==> config.mk <==
export PLATFORM = asap7
export DESIGN_NAME = serial_sub
export DESIGN_NICKNAME = d
export VERILOG_FILES = /design/src/rtl/serial_sub_pkg.sv /design/src/rtl/serial_sub_fsc.sv /design/src/rtl/serial_sub.sv
export SDC_FILE = /design/constraint.sdc
export NUM_CORES = 1
export LEC_CHECK = 0
export BUFFER_PORTS_ARGS = -buffer_cell BUFx2_ASAP7_75t_R
export CELL_PAD_IN_SITES_DETAIL_PLACEMENT = 2
export CELL_PAD_IN_SITES_GLOBAL_PLACEMENT = 2
export CORE_MARGIN = 1.2
export CORE_UTILIZATION = 37
export CORNER = BC
export DETAILED_ROUTE_END_ITERATION = 8
export PLACE_DENSITY_LB_ADDON = 0.1
export SYNTH_ARGS = -nofsm -noshare
export SYNTH_HDL_FRONTEND = slang
export SYNTH_SLANG_ARGS = --single-unit
==> constraint.sdc <==
# times in ps, capacitances in fF
create_clock -name clk -period 165 [get_ports clk]
set_clock_uncertainty 15 [all_clocks]
set_input_delay 33 -clock clk [delete_from_list [all_inputs] [get_ports clk]]
set_output_delay 33 -clock clk [all_outputs]
set_load 10 [all_outputs]
==> src/rtl/serial_sub_pkg.sv <==
// Shared types and limits for the bit-serial subtractor.
package serial_sub_pkg;
    typedef enum logic [1:0] {IDLE, RUN, DONE} ss_state_t;

    localparam int W_MAX = 32;
endpackage

==> src/rtl/serial_sub_fsc.sv <==
// Full-subtractor cell: d = x - y - bi, with borrow-out bo.
module fsc (
    input  logic x,
    input  logic y,
    input  logic bi,
    output logic d,
    output logic bo
);
    assign d  = x ^ y ^ bi;
    assign bo = (~x & y) | (~x & bi) | (y & bi);
endmodule

==> src/rtl/serial_sub.sv <==
// Bit-serial W-bit subtractor (diff = a - b), LSB first, one bit per clock,
// behind a start/busy/done handshake.
module serial_sub
    import serial_sub_pkg::*;
#(
    parameter int W = 8
) (
    input  logic         clk,
    input  logic         rst,
    input  logic         start,
    input  logic [W-1:0] a,
    input  logic [W-1:0] b,
    output logic         busy,
    output logic         done,
    output logic [W-1:0] diff,
    output logic         borrow
);
    localparam int CW = (W > 1) ? $clog2(W) : 1;

    if (W < 2 || W > W_MAX) begin : g_bad_w
        $error("serial_sub: W out of range");
    end

    ss_state_t     state, state_nxt;
    logic [W-1:0]  sa, sb, sd;
    logic [CW-1:0] cnt;
    logic          bff;
    logic          d_bit, bo_bit;
    logic          load, last;

    // Start is only honoured between operations; RUN ignores it entirely.
    assign load = start && (state == IDLE || state == DONE);
    assign last = (state == RUN) && (cnt == CW'(W - 1));

    fsc u_fsc (
        .x  (sa[0]),
        .y  (sb[0]),
        .bi (bff),
        .d  (d_bit),
        .bo (bo_bit)
    );

    always_ff @(posedge clk) begin
        if (rst) state <= IDLE;
        else     state <= state_nxt;
    end

    always_comb begin
        state_nxt = state;
        case (state)
            IDLE:    if (start) state_nxt = RUN;
            RUN:     if (last)  state_nxt = DONE;
            DONE:    state_nxt = start ? RUN : IDLE;
            default: state_nxt = IDLE;
        endcase
    end

    always_comb begin
        busy = 1'b0;
        done = 1'b0;
        case (state)
            RUN:     busy = 1'b1;
            DONE:    done = 1'b1;
            default: ;
        endcase
    end

    always_ff @(posedge clk) begin
        if (rst) begin
            sa     <= '0;
            sb     <= '0;
            sd     <= '0;
            bff    <= 1'b0;
            cnt    <= '0;
            diff   <= '0;
            borrow <= 1'b0;
        end else if (load) begin
            sa  <= a;
            sb  <= b;
            sd  <= '0;
            bff <= 1'b0;
            cnt <= '0;
        end else if (state == RUN) begin
            sd  <= {d_bit, sd[W-1:1]};
            sa  <= sa >> 1;
            sb  <= sb >> 1;
            bff <= bo_bit;
            cnt <= cnt + CW'(1);
            // Outputs are only updated on the edge that enters DONE.
            if (last) begin
                diff   <= {d_bit, sd[W-1:1]};
                borrow <= bo_bit;
            end
        end
    end
endmodule

==> out/qor.yml, run 1 <==
syn_avg_cell_area_um2: 0.131
yosysTopAreaCellShare_pct: 41.2
worst-r2r-cell-count: 5
cts-buffers-inserted: 5
syn-cell-area_um2: 26.9
core_um2: 71.0
viasPerCell: 6.39
first_iter_violations: 48
io_buffers: 29
violations: "setup timing"
synth_top_area_cell: "DFFHQNx1"
syn_nets: 226
die_h_um: 10.9
fin_nets: 295
path_clk_slew_ps: 30
cts.sinks: 38
clock_path_buffers: 2
grt_use_total_pct: 6.70
clkLatencyLatePin_ps: 41
min_path_cells: 3
period_share_pct: 115
wirelength_um: 665
critical_path_class: "flop to output pin"
setup_ws_ps: -24.1
first_pass_iters: 2
cp-start-kind: "flop"
timing.hold.ws_ps: 3.65
detail-route-antenna-nets: 0
vias: 2160
cts_tree: "built"
period_needed_ps: 189
die_area_um2: 119
cp-startpoint: "state[1]"
hold_violations: 0
ys_seq_elements: 38
hold_class: "input pin to flop"
path_cells: "BUFx6f -> NAND2x2 -> INVx2 -> BUFx6f"
arrival_ps: 141
syn2layout_area_growth_pct: 33.8
grt_pass1_wl_um: 1050
crit_slowest_cell: "DFFHQNx1"
fp-row-count: 31
ir_drop_mv: 5.36
io-pin-count: 30
worst_path_most_repeated_cell: "BUFx6f"
yosysSeqAreaShare_pct: 41.2
cellLeakagePower_nw: 24.8
status: "complete, but fails checks"
cp.depth: 4
final_cell_mix: "DFFHQNx1 (38), BUFx2 (36), INVx1 (32)"
ys_types: 28
r2r_start: "state[1]"
critPathCaptureType: "output pin"
syn_inst: 206
rsz0062_at_grt: "true"
gp_congestion: 0.511
max_freq_ghz: 5.29
final_common_cell: "DFFHQNx1"
tightest_slew_ps: 45.0
place_ws_ps: 0.392
diodes: 0
powerDensity_nw_per_um2: 20400
drive_gt1_share_pct: 43.5
fillers: 493
h-tree-depth: 2
die_width_um: 10.9
remaining_drc_errors: 0
critPathMaxStageDelay_ps: 50
crit_required_ps: 117
m3_wirelength_um: 337
setup_viol: 21
yosys_warnings: 1
start_util_pct: 37.9
grt_pass1_vias: 2196
grt_max_degree: 22
m4_length_um: 30
ys_top_cells_by_area: "DFFHQNx1 (41%), AOI211x1 (8.5%), AO32x1 (6.1%)"
wirelength_m2_um: 281
wl_per_cell_um: 1.97
critical_path_buf_inv_count: 3
power_mw: 0.734
hp-start: "a[0]"
place_hpwl_um: 436
crit_fanout: 3
maxCapViolCount: 0
critPathTopFamily: "flip-flops"
final_max_slew_viol_count: 0
grt.overflow.total: 0
maxSlewHeadroom_pct: 85.9
clockRootBuffer: "BUFx2"
==> worst register-to-register path, stage delays in order (launching register included) <==
cell and delay (ps):
DFFHQNx1 51, INVx2 12, BUFx6f 15, OR5x1 36, BUFx3 23, AOI211x1 12
==> what timing repair did <==
item / in CTS / in global routing
endpoints found under the hold margin: 12 / 1
resized for setup: 29 / 20
hold buffers: 12 / 1
setup endpoints to repair: 23 / 47
pin swaps: 21 / 2
gates cloned: 2 / 2
setup buffers: 9 / 10
==> sequential cells by signal, indices dropped and copies added (netlist names) <==
signal and flops:
diff 8, sa 8, sb 8, sd 7, cnt 3, state 2, bff 1, borrow 1
==> cell type report <==
type | count | area [um2] | share of cell area, %
multi-input combinational | 118 | 13.2 | 36.7
sequential | 38 | 11.1 | 30.8
timing repair buffer | 77 | 7.71 | 21.4
tap | 62 | 1.81 | 5.02
inverter | 35 | 1.57 | 4.38
clock buffer | 5 | 0.365 | 1.01
clock inverter | 3 | 0.248 | 0.689
==> per-stage QoR <==
stage          area (um2)  instances  setup TNS (ps)  util (%)
2_1_floorplan        27.0        206               0         -
3_3_place_gp         31.0        296               0      43.7
3_5_place_dp         31.0        296               0      43.7
4_1_cts              34.5        327            -135      48.6
5_1_grt              36.0        338            -292      50.7
6_report             36.0        338            -117      50.7
==> cell families (layout without fill, tap and decap cells) <==
| kind of cell | Yosys count | in the layout | synth area share (%) |
|---|---|---|---|
| compound gates | 58 | 58 | 26.8 |
| flops | 38 | 38 | 41.2 |
| buf+inv | 52 | 120 | 11.3 |
| simple gates | 57 | 59 | 20.0 |
| fa+ha+maj | 1 | 1 | 0.759 |
==> power breakdown <==
part / leakage [nW] / internal, mW / switching (mW)
Sequential: 6.20 / 0.372 / 0.00975
Clock: 0.397 / 0.0538 / 0.135
Combinational: 18.2 / 0.0883 / 0.0755
==> synthesized netlist by cell type <==
cell type,n
AND2x2,14
AND2x4,1
AND3x1,11
AND4x1,8
AND5x1,1
AO21x1,17
AO21x2,1
AO31x2,2
AO32x1,14
AOI211x1,13
AOI21x1,1
BUFx2,13
BUFx3,1
BUFx6f,3
DFFHQNx1,38
FAx1,1
INVx1,33
INVx2,2
NAND2x1,1
NAND2x2,1
NOR2x1,3
NOR3x1,1
OA211x2,6
OA21x2,3
OAI21x1,1
OR3x1,14
OR4x1,1
OR5x1,1
==> final timing paths <==
check	slack (ps)	to
max	-24	busy
min	4	sa[0]
max reg2reg	-9	diff[4]
min reg2reg	26	sd[1]
==> metal layers <==
| layer | GRT usage [%] | up-vias | share of wire, % |
|---|---|---|---|
| M7 | 0 | - | 0 |
| M6 | 0 | 0 | 0 |
| M5 | 1.58 | 0 | 2.4 |
| M4 | 1.98 | 21 | 4.5 |
| M3 | 13.7 | 72 | 51 |
| M2 | 15.2 | 1207 | 42 |
| M1 | - | 860 | - |
Note: power is estimated with default switching activity, not from simulation.
==> inputs of run 2 (changes only) <==
- clock period: 165 -> 179 ps (I/O delays scaled with it)
==> out/qor.yml, run 2 (synthesis gave the netlist of run 1 again) <==
largestRegisters: "diff: 8 flops, sa: 8 flops, sb: 8 flops"  # unchanged
power_mw: 0.764  # was 0.734 mW
start_util_pct: 37.9  # unchanged
first_iter_violations: 41  # was 48
maxCapViolCount: 0  # unchanged
rsz0062_at_grt: "true"  # unchanged
detail-route-antenna-nets: 0  # unchanged
hold_violations: 0  # unchanged
critPathCaptureType: "output pin"  # unchanged
fin_nets: 268  # was 295
die_width_um: 10.9  # unchanged
grt_max_degree: 24  # was 22
first_pass_iters: 4  # was 2
syn2layout_area_growth_pct: 24.0  # was 33.8%
r2r-end: "diff[1]"  # was diff[4]
final_common_cell: "DFFHQNx1"  # unchanged
cts.sinks: 38  # unchanged
hold_class: "input pin to flop"  # unchanged
seqPwrFrac_pct: 46.2  # was 52.0%
die_area_um2: 119  # unchanged
die_h_um: 10.9  # unchanged
final_max_slew_viol_count: 0  # unchanged
min_to: "sa[6]"  # was sa[0]
wl_per_cell_um: 1.95  # was 1.97 um
fp-row-count: 31  # unchanged
period_share_pct: 108
path_clk_slew_ps: 27  # was 30 ps
drive_gt1_share_pct: 36.9  # was 43.5%
min_path_cells: 3  # unchanged
switching_share_pct: 24.7  # was 30.0%
cts_tree: "built"  # unchanged
cp-start-kind: "flop"  # unchanged
hp-start: "a[6]"  # was a[0]
grt.overflow.total: 0  # unchanged
worst-r2r-cell-count: 6  # was 5
period_needed_ps: 193
r2r_slack_ps: 4  # was -9 ps
wirelength_um: 606  # was 665 um
critical_path_class: "flop to output pin"  # unchanged
pwr-share-comb_pct: 17.6  # was 22.3%
fin_util_pct: 47.0  # was 50.7%
pwr-share-clk_pct: 36.2  # was 25.7%
maxSlewHeadroom_pct: 83.7  # was 85.9%
r2r_start: "state[1]"  # unchanged
place_area_um2: 30.7  # was 31.0 um2
clkLatencyLatePin_ps: 40  # was 41 ps
p_int_mw: 0.575  # was 0.514 mW
crit_fanout: 5  # was 3
h-tree-depth: 2  # unchanged
cts-buffers-inserted: 5  # unchanged
clockRootBuffer: "BUFx2"  # unchanged
core_um2: 71.0  # unchanged
ir_drop_mv: 5.56  # was 5.36 mV
io_buffers: 29  # unchanged
violations: "setup timing"  # unchanged
status: "complete, but fails checks"  # unchanged
arrival_ps: 142  # was 141 ps
powerDensity_nw_per_um2: 22900  # was 20400 nW/um2
viasPerCell: 6.53  # was 6.39
io-pin-count: 30  # unchanged
grt_pass1_wl_um: 971  # was 1050 um
crit_required_ps: 128  # was 117 ps
setup_viol: 2  # was 21
finish.instance_area_um2: 33.3  # was 36.0 um2
vias: 2031  # was 2160
gp_congestion: 0.507  # was 0.511
place_hpwl_um: 427  # was 436 um
setup_ws_ps: -14.1  # was -24.1 ps
grt_pass1_vias: 2036  # was 2196
remaining_drc_errors: 0  # unchanged
switchingPower_mw: 0.189  # was 0.220 mW
max_freq_ghz: 5.18
final_cell_mix: "DFFHQNx1 (37), INVx1 (32), BUFx2 (32)"  # was DFFHQNx1 (38), BUFx2 (36), INVx1 (32)
diodes: 0  # unchanged
cellLeakagePower_nw: 21.1  # was 24.8 nW
clock_path_buffers: 2  # unchanged
tightest_slew_ps: 52.0  # was 45.0 ps
grt_use_total_pct: 6.17  # was 6.70%
run 2: power groups by stage:
stage,logic [mW],clock network [mW],registers [mW]
finish,0.134,0.277,0.353
global route,0.141,0.288,0.354
CTS,0.129,0.281,0.353
detailed placement,0.124,0,0.365
global placement,0.122,0,0.365
floorplan,0.103,0,0.363
run 2: timing repair:
| action | CTS | global route |
|---|---|---|
| pin swaps | 4 | 1 |
| cloned | 0 | 4 |
| setup buffers | 3 | 2 |
| resized for setup | 16 | 3 |
| endpoints found under the setup margin | 2 | 29 |
| hold buffers | 0 | 0 |
run 2: how the worst max path moves through the flow:
stage                        start  endpoint  slack, ps  depth (start not counted)
after floorplan           state[0]      busy          8                          4
after global placement    state[0]     sa[2]         13                          4
after detailed placement  state[0]     sd[7]         12                          4
after CTS                 state[0]      busy        -15                          4
after global routing      state[0]      done        -19                          3
final                     state[0]      done        -14                          3
run 2: cell type report:
cell class	instances	area, um2
clock buffers	8	1.15
fillers	464	37.6
inverters	35	1.60
multi-input cells	120	13.4
flip-flops and latches	38	11.1
well taps	62	1.81
repair buffers	48	4.33
run 2: worst max-delay path, cell delays in order, from the launching register on:
cell and delay [ps]:
DFFHQNx2 56, BUFx6f 18, AND2x4 14, BUFx12f 14
run 2: routing by layer:
| metal | GRT usage (%) | routed length [um] |
|---|---|---|
| M7 | 0 | 0 |
| M5 | 2.06 | 20 |
| M6 | 0 | 0 |
| M4 | 2.15 | 38 |
| M3 | 12.2 | 290 |
| M2 | 13.6 | 257 |
run 2: metrics by stage:
| stage | setup slack [ps] | TNS (ps) | hold slack (ps) | instances |
|---|---|---|---|---|
| after floorplan | 8.14 | 0 | 23.6 | 206 |
| after global placement | 12.7 | 0 | 25.1 | 294 |
| after detailed placement | 11.6 | 0 | 25.3 | 294 |
| after CTS | -14.5 | -29.0 | 1.49 | 305 |
| after global routing | -18.8 | -35.4 | 0.171 | 311 |
| final | -14.1 | -25.8 | 2.70 | 311 |
==> inputs of run 3 (changes only) <==
- SYNTH_HIERARCHICAL: not set -> 1
- SYNTH_MINIMUM_KEEP_SIZE: not set -> 0
==> out/qor.yml, run 3 <==
status: "complete, but fails checks"  # unchanged
violations: "setup timing"  # unchanged
setup_viol: 2  # unchanged
multi_input_area_um2: 13.1  # was 13.4 um2
critPathTopFamily: "flip-flops"  # unchanged
clock_path_buffers: 2  # unchanged
vias: 1996  # was 2031
fin_nets: 266  # was 268
remaining_drc_errors: 0  # unchanged
ys_top_cells_by_area: "DFFHQNx1 (41%), AOI211x1 (7.7%), AO32x1 (6.0%)"  # was DFFHQNx1 (41%), AOI211x1 (8.5%), AO32x1 (6.1%)
clkLatencyLatePin_ps: 39  # was 40 ps
fillers: 455  # was 464
tightest_slew_ps: 57.4  # was 52.0 ps
crit_fanout: 3  # was 5
io_buffers: 29  # unchanged
syn_nets: 228  # was 226
critical_path_class: "flop to output pin"  # unchanged
seq_area_um2: 11.1  # about the same
io-pin-count: 30  # unchanged
clockRootBuffer: "BUFx2"  # unchanged
detail-route-antenna-nets: 0  # unchanged
m3_wirelength_um: 299  # was 290 um
ys_types: 29  # was 28
synth_common_cells: "DFFHQNx1 (38), INVx1 (31), AO21x1 (17)"  # was DFFHQNx1 (38), INVx1 (33), AO21x1 (17)
fin_util_pct: 45.5  # was 47.0%
ys_async_sr_fraction_pct: 0  # unchanged
viasPerCell: 6.50  # was 6.53
wirelength_m2_um: 245  # was 257 um
grt.overflow.total: 0  # unchanged
max_freq_ghz: 5.34  # was 5.18 GHz
syn_inst: 208  # was 206
grt_pass1_wl_um: 963  # was 971 um
ys_seq_elements: 38  # unchanged
die_h_um: 11.0  # was 10.9 um
r2r_slack_ps: 3  # was 4 ps
place_hpwl_um: 423  # was 427 um
grt_pass1_vias: 2010  # was 2036
critPathCaptureType: "output pin"  # unchanged
first_pass_iters: 3  # was 4
powerDensity_nw_per_um2: 19800  # was 22900 nW/um2
grt_max_degree: 23  # was 24
first_iter_violations: 69  # was 41
wirelength_um: 596  # was 606 um
r2r_start: "state[1]"  # unchanged
drive_gt1_share_pct: 37.6  # was 36.9%
hp-start: "a[6]"  # unchanged
min_to: "sa[6]"  # unchanged
h-tree-depth: 2  # unchanged
syn-cell-area_um2: 27.2  # was 26.9 um2
setup_ws_ps: -8.21  # was -14.1 ps
cp-start-kind: "flop"  # unchanged
period_needed_ps: 187  # was 193 ps
hold_class: "input pin to flop"  # unchanged
path_clk_slew_ps: 26  # was 27 ps
worst-r2r-cell-count: 5  # was 6
arrival_ps: 136  # was 142 ps
rsz0062_at_grt: "true"  # unchanged
critPathMaxStageDelay_ps: 52  # was 56 ps
core_um2: 71.0  # unchanged
syn_avg_cell_area_um2: 0.131  # about the same
cts.sinks: 38  # unchanged
cellLeakagePower_nw: 20.0  # was 21.1 nW
ys.flop_type: "DFFHQNx1"  # unchanged
syn2layout_area_growth_pct: 18.9  # was 24.0%
cts_tree: "built"  # unchanged
critical_path_buf_inv_count: 2  # unchanged
layout.cells.non_filler: 307  # was 311
cts-buffers-inserted: 5  # unchanged
final_common_cell: "DFFHQNx1"  # unchanged
die_area_um2: 120  # was 119 um2
synth_top_area_cell: "DFFHQNx1"  # unchanged
final_max_slew_viol_count: 0  # unchanged
crit_slowest_cell: "DFFHQNx2"  # unchanged
yosysSeqAreaShare_pct: 40.8  # was 41.2%
path_cells: "BUFx6f -> AND2x4 -> BUFx12f"  # unchanged
period_share_pct: 105  # was 108%
dp_cells: 295  # was 294
start_util_pct: 38.3  # was 37.9%
crit_required_ps: 128  # about the same
hold_violations: 0  # unchanged
wl_per_cell_um: 1.94  # was 1.95 um
final_cell_mix: "DFFHQNx1 (36), BUFx2 (32), INVx1 (30)"  # was DFFHQNx1 (37), INVx1 (32), BUFx2 (32)
gp_congestion: 0.522  # was 0.507
min_path_cells: 3  # unchanged
ir_drop_mv: 3.23  # was 5.56 mV
m4_length_um: 32  # was 38 um
diodes: 0  # unchanged
maxCapViolCount: 0  # unchanged
synth.most_common_cell: "DFFHQNx1"  # unchanged
yosys_warnings: 33  # was 1
maxSlewHeadroom_pct: 82.1  # was 83.7%
yosysTopAreaCellShare_pct: 40.8  # was 41.2%
largestRegisters: "diff: 8 flops, sa: 8 flops, sb: 8 flops"  # unchanged
grt_use_total_pct: 6.15  # was 6.17%
fp-row-count: 31  # unchanged
r2r-end: "diff[0]"  # was diff[1]
timing.hold.ws_ps: 3.72  # was 2.70 ps
die_width_um: 11.0  # was 10.9 um
[run 3: cell count changes in the layout (fill, tap and decap cells not counted), sizes merged]
cell | previous run | this run
BUF | 56 | 53
AND2 | 18 | 16
AND4 | 8 | 7
AND5 | 1 | 2
AO21 | 18 | 19
AOI211 | 13 | 12
INV | 35 | 36
NAND2 | 3 | 2
NOR2 | 3 | 4
[run 3: worst max-delay path by stage]
stage / startpoint / endpoint / slack, ps / cells after the start
after floorplan: state[0] / busy / 10 / 4
after global placement: sa[0] / diff[7] / 13 / 5
after detailed placement: sa[0] / diff[7] / 13 / 5
after CTS: state[0] / done / -9 / 3
after global routing: state[0] / done / -14 / 3
final: state[0] / done / -8 / 3
[run 3: stage by stage]
step	TNS (ps)	power [mW]	area, um2	setup slack (ps)
floorplan	0	0.469	27.2	10.5
global placement	0	0.488	30.7	13.5
detailed placement	0	0.491	30.7	12.6
CTS	-15.3	0.641	32.0	-9.09
global route	-34.7	0.660	32.3	-14.0
finish	-14.6	0.640	32.3	-8.21
[run 3: worst reg2reg max path, stage delays in order (launching register included)]
cell and delay (ps):
DFFHQNx2 54, INVx3 9, BUFx3 15, OR5x1 37
BUFx6f 22, AOI211x1 12
[run 3: metal layers]
layer  up-vias  share of wire [%]  track usage [%]
M7           -                  0                0
M6           0                  0                0
M5           0                3.2             2.15
M4          19                5.4             2.24
M3          66                 50             12.7
M2        1111                 41             12.7
M1         800                  -                -
[run 3: power by group]
group	switching (mW)	total, mW	internal, mW	leakage (nW)
Combinational	0.0668	0.135	0.0680	13.4
Clock	0.102	0.154	0.0514	0.304
Sequential	0.00856	0.351	0.343	6.28
Total	0.178	0.640	0.462	20.0
[run 3: logic make-up (layout without fill, tap and decap cells)]
group	after synthesis	in the layout	share of synthesized area, %
flops	38	38	40.8
buf+inv	53	89	12.1
simple gates	58	59	20.1
compound gates	58	58	26.2
fa+ha+maj	1	1	0.751
[run 3: timing repair]
item | CTS | global route
hold buffers | 0 | 0
endpoints found under the setup margin | 2 | 27
gates cloned | 0 | 1
setup buffers | 4 | 1
resized for setup | 12 | 2
pin swaps | 1 | 2
[run 3: layout make-up]
cell class / instances / area share (%)
multi-input combinational: 118 / 40.6
clock buffer: 6 / 1.49
inverter: 36 / 5.32
timing repair buffer: 47 / 12.6
sequential: 38 / 34.4
tap: 62 / 5.60
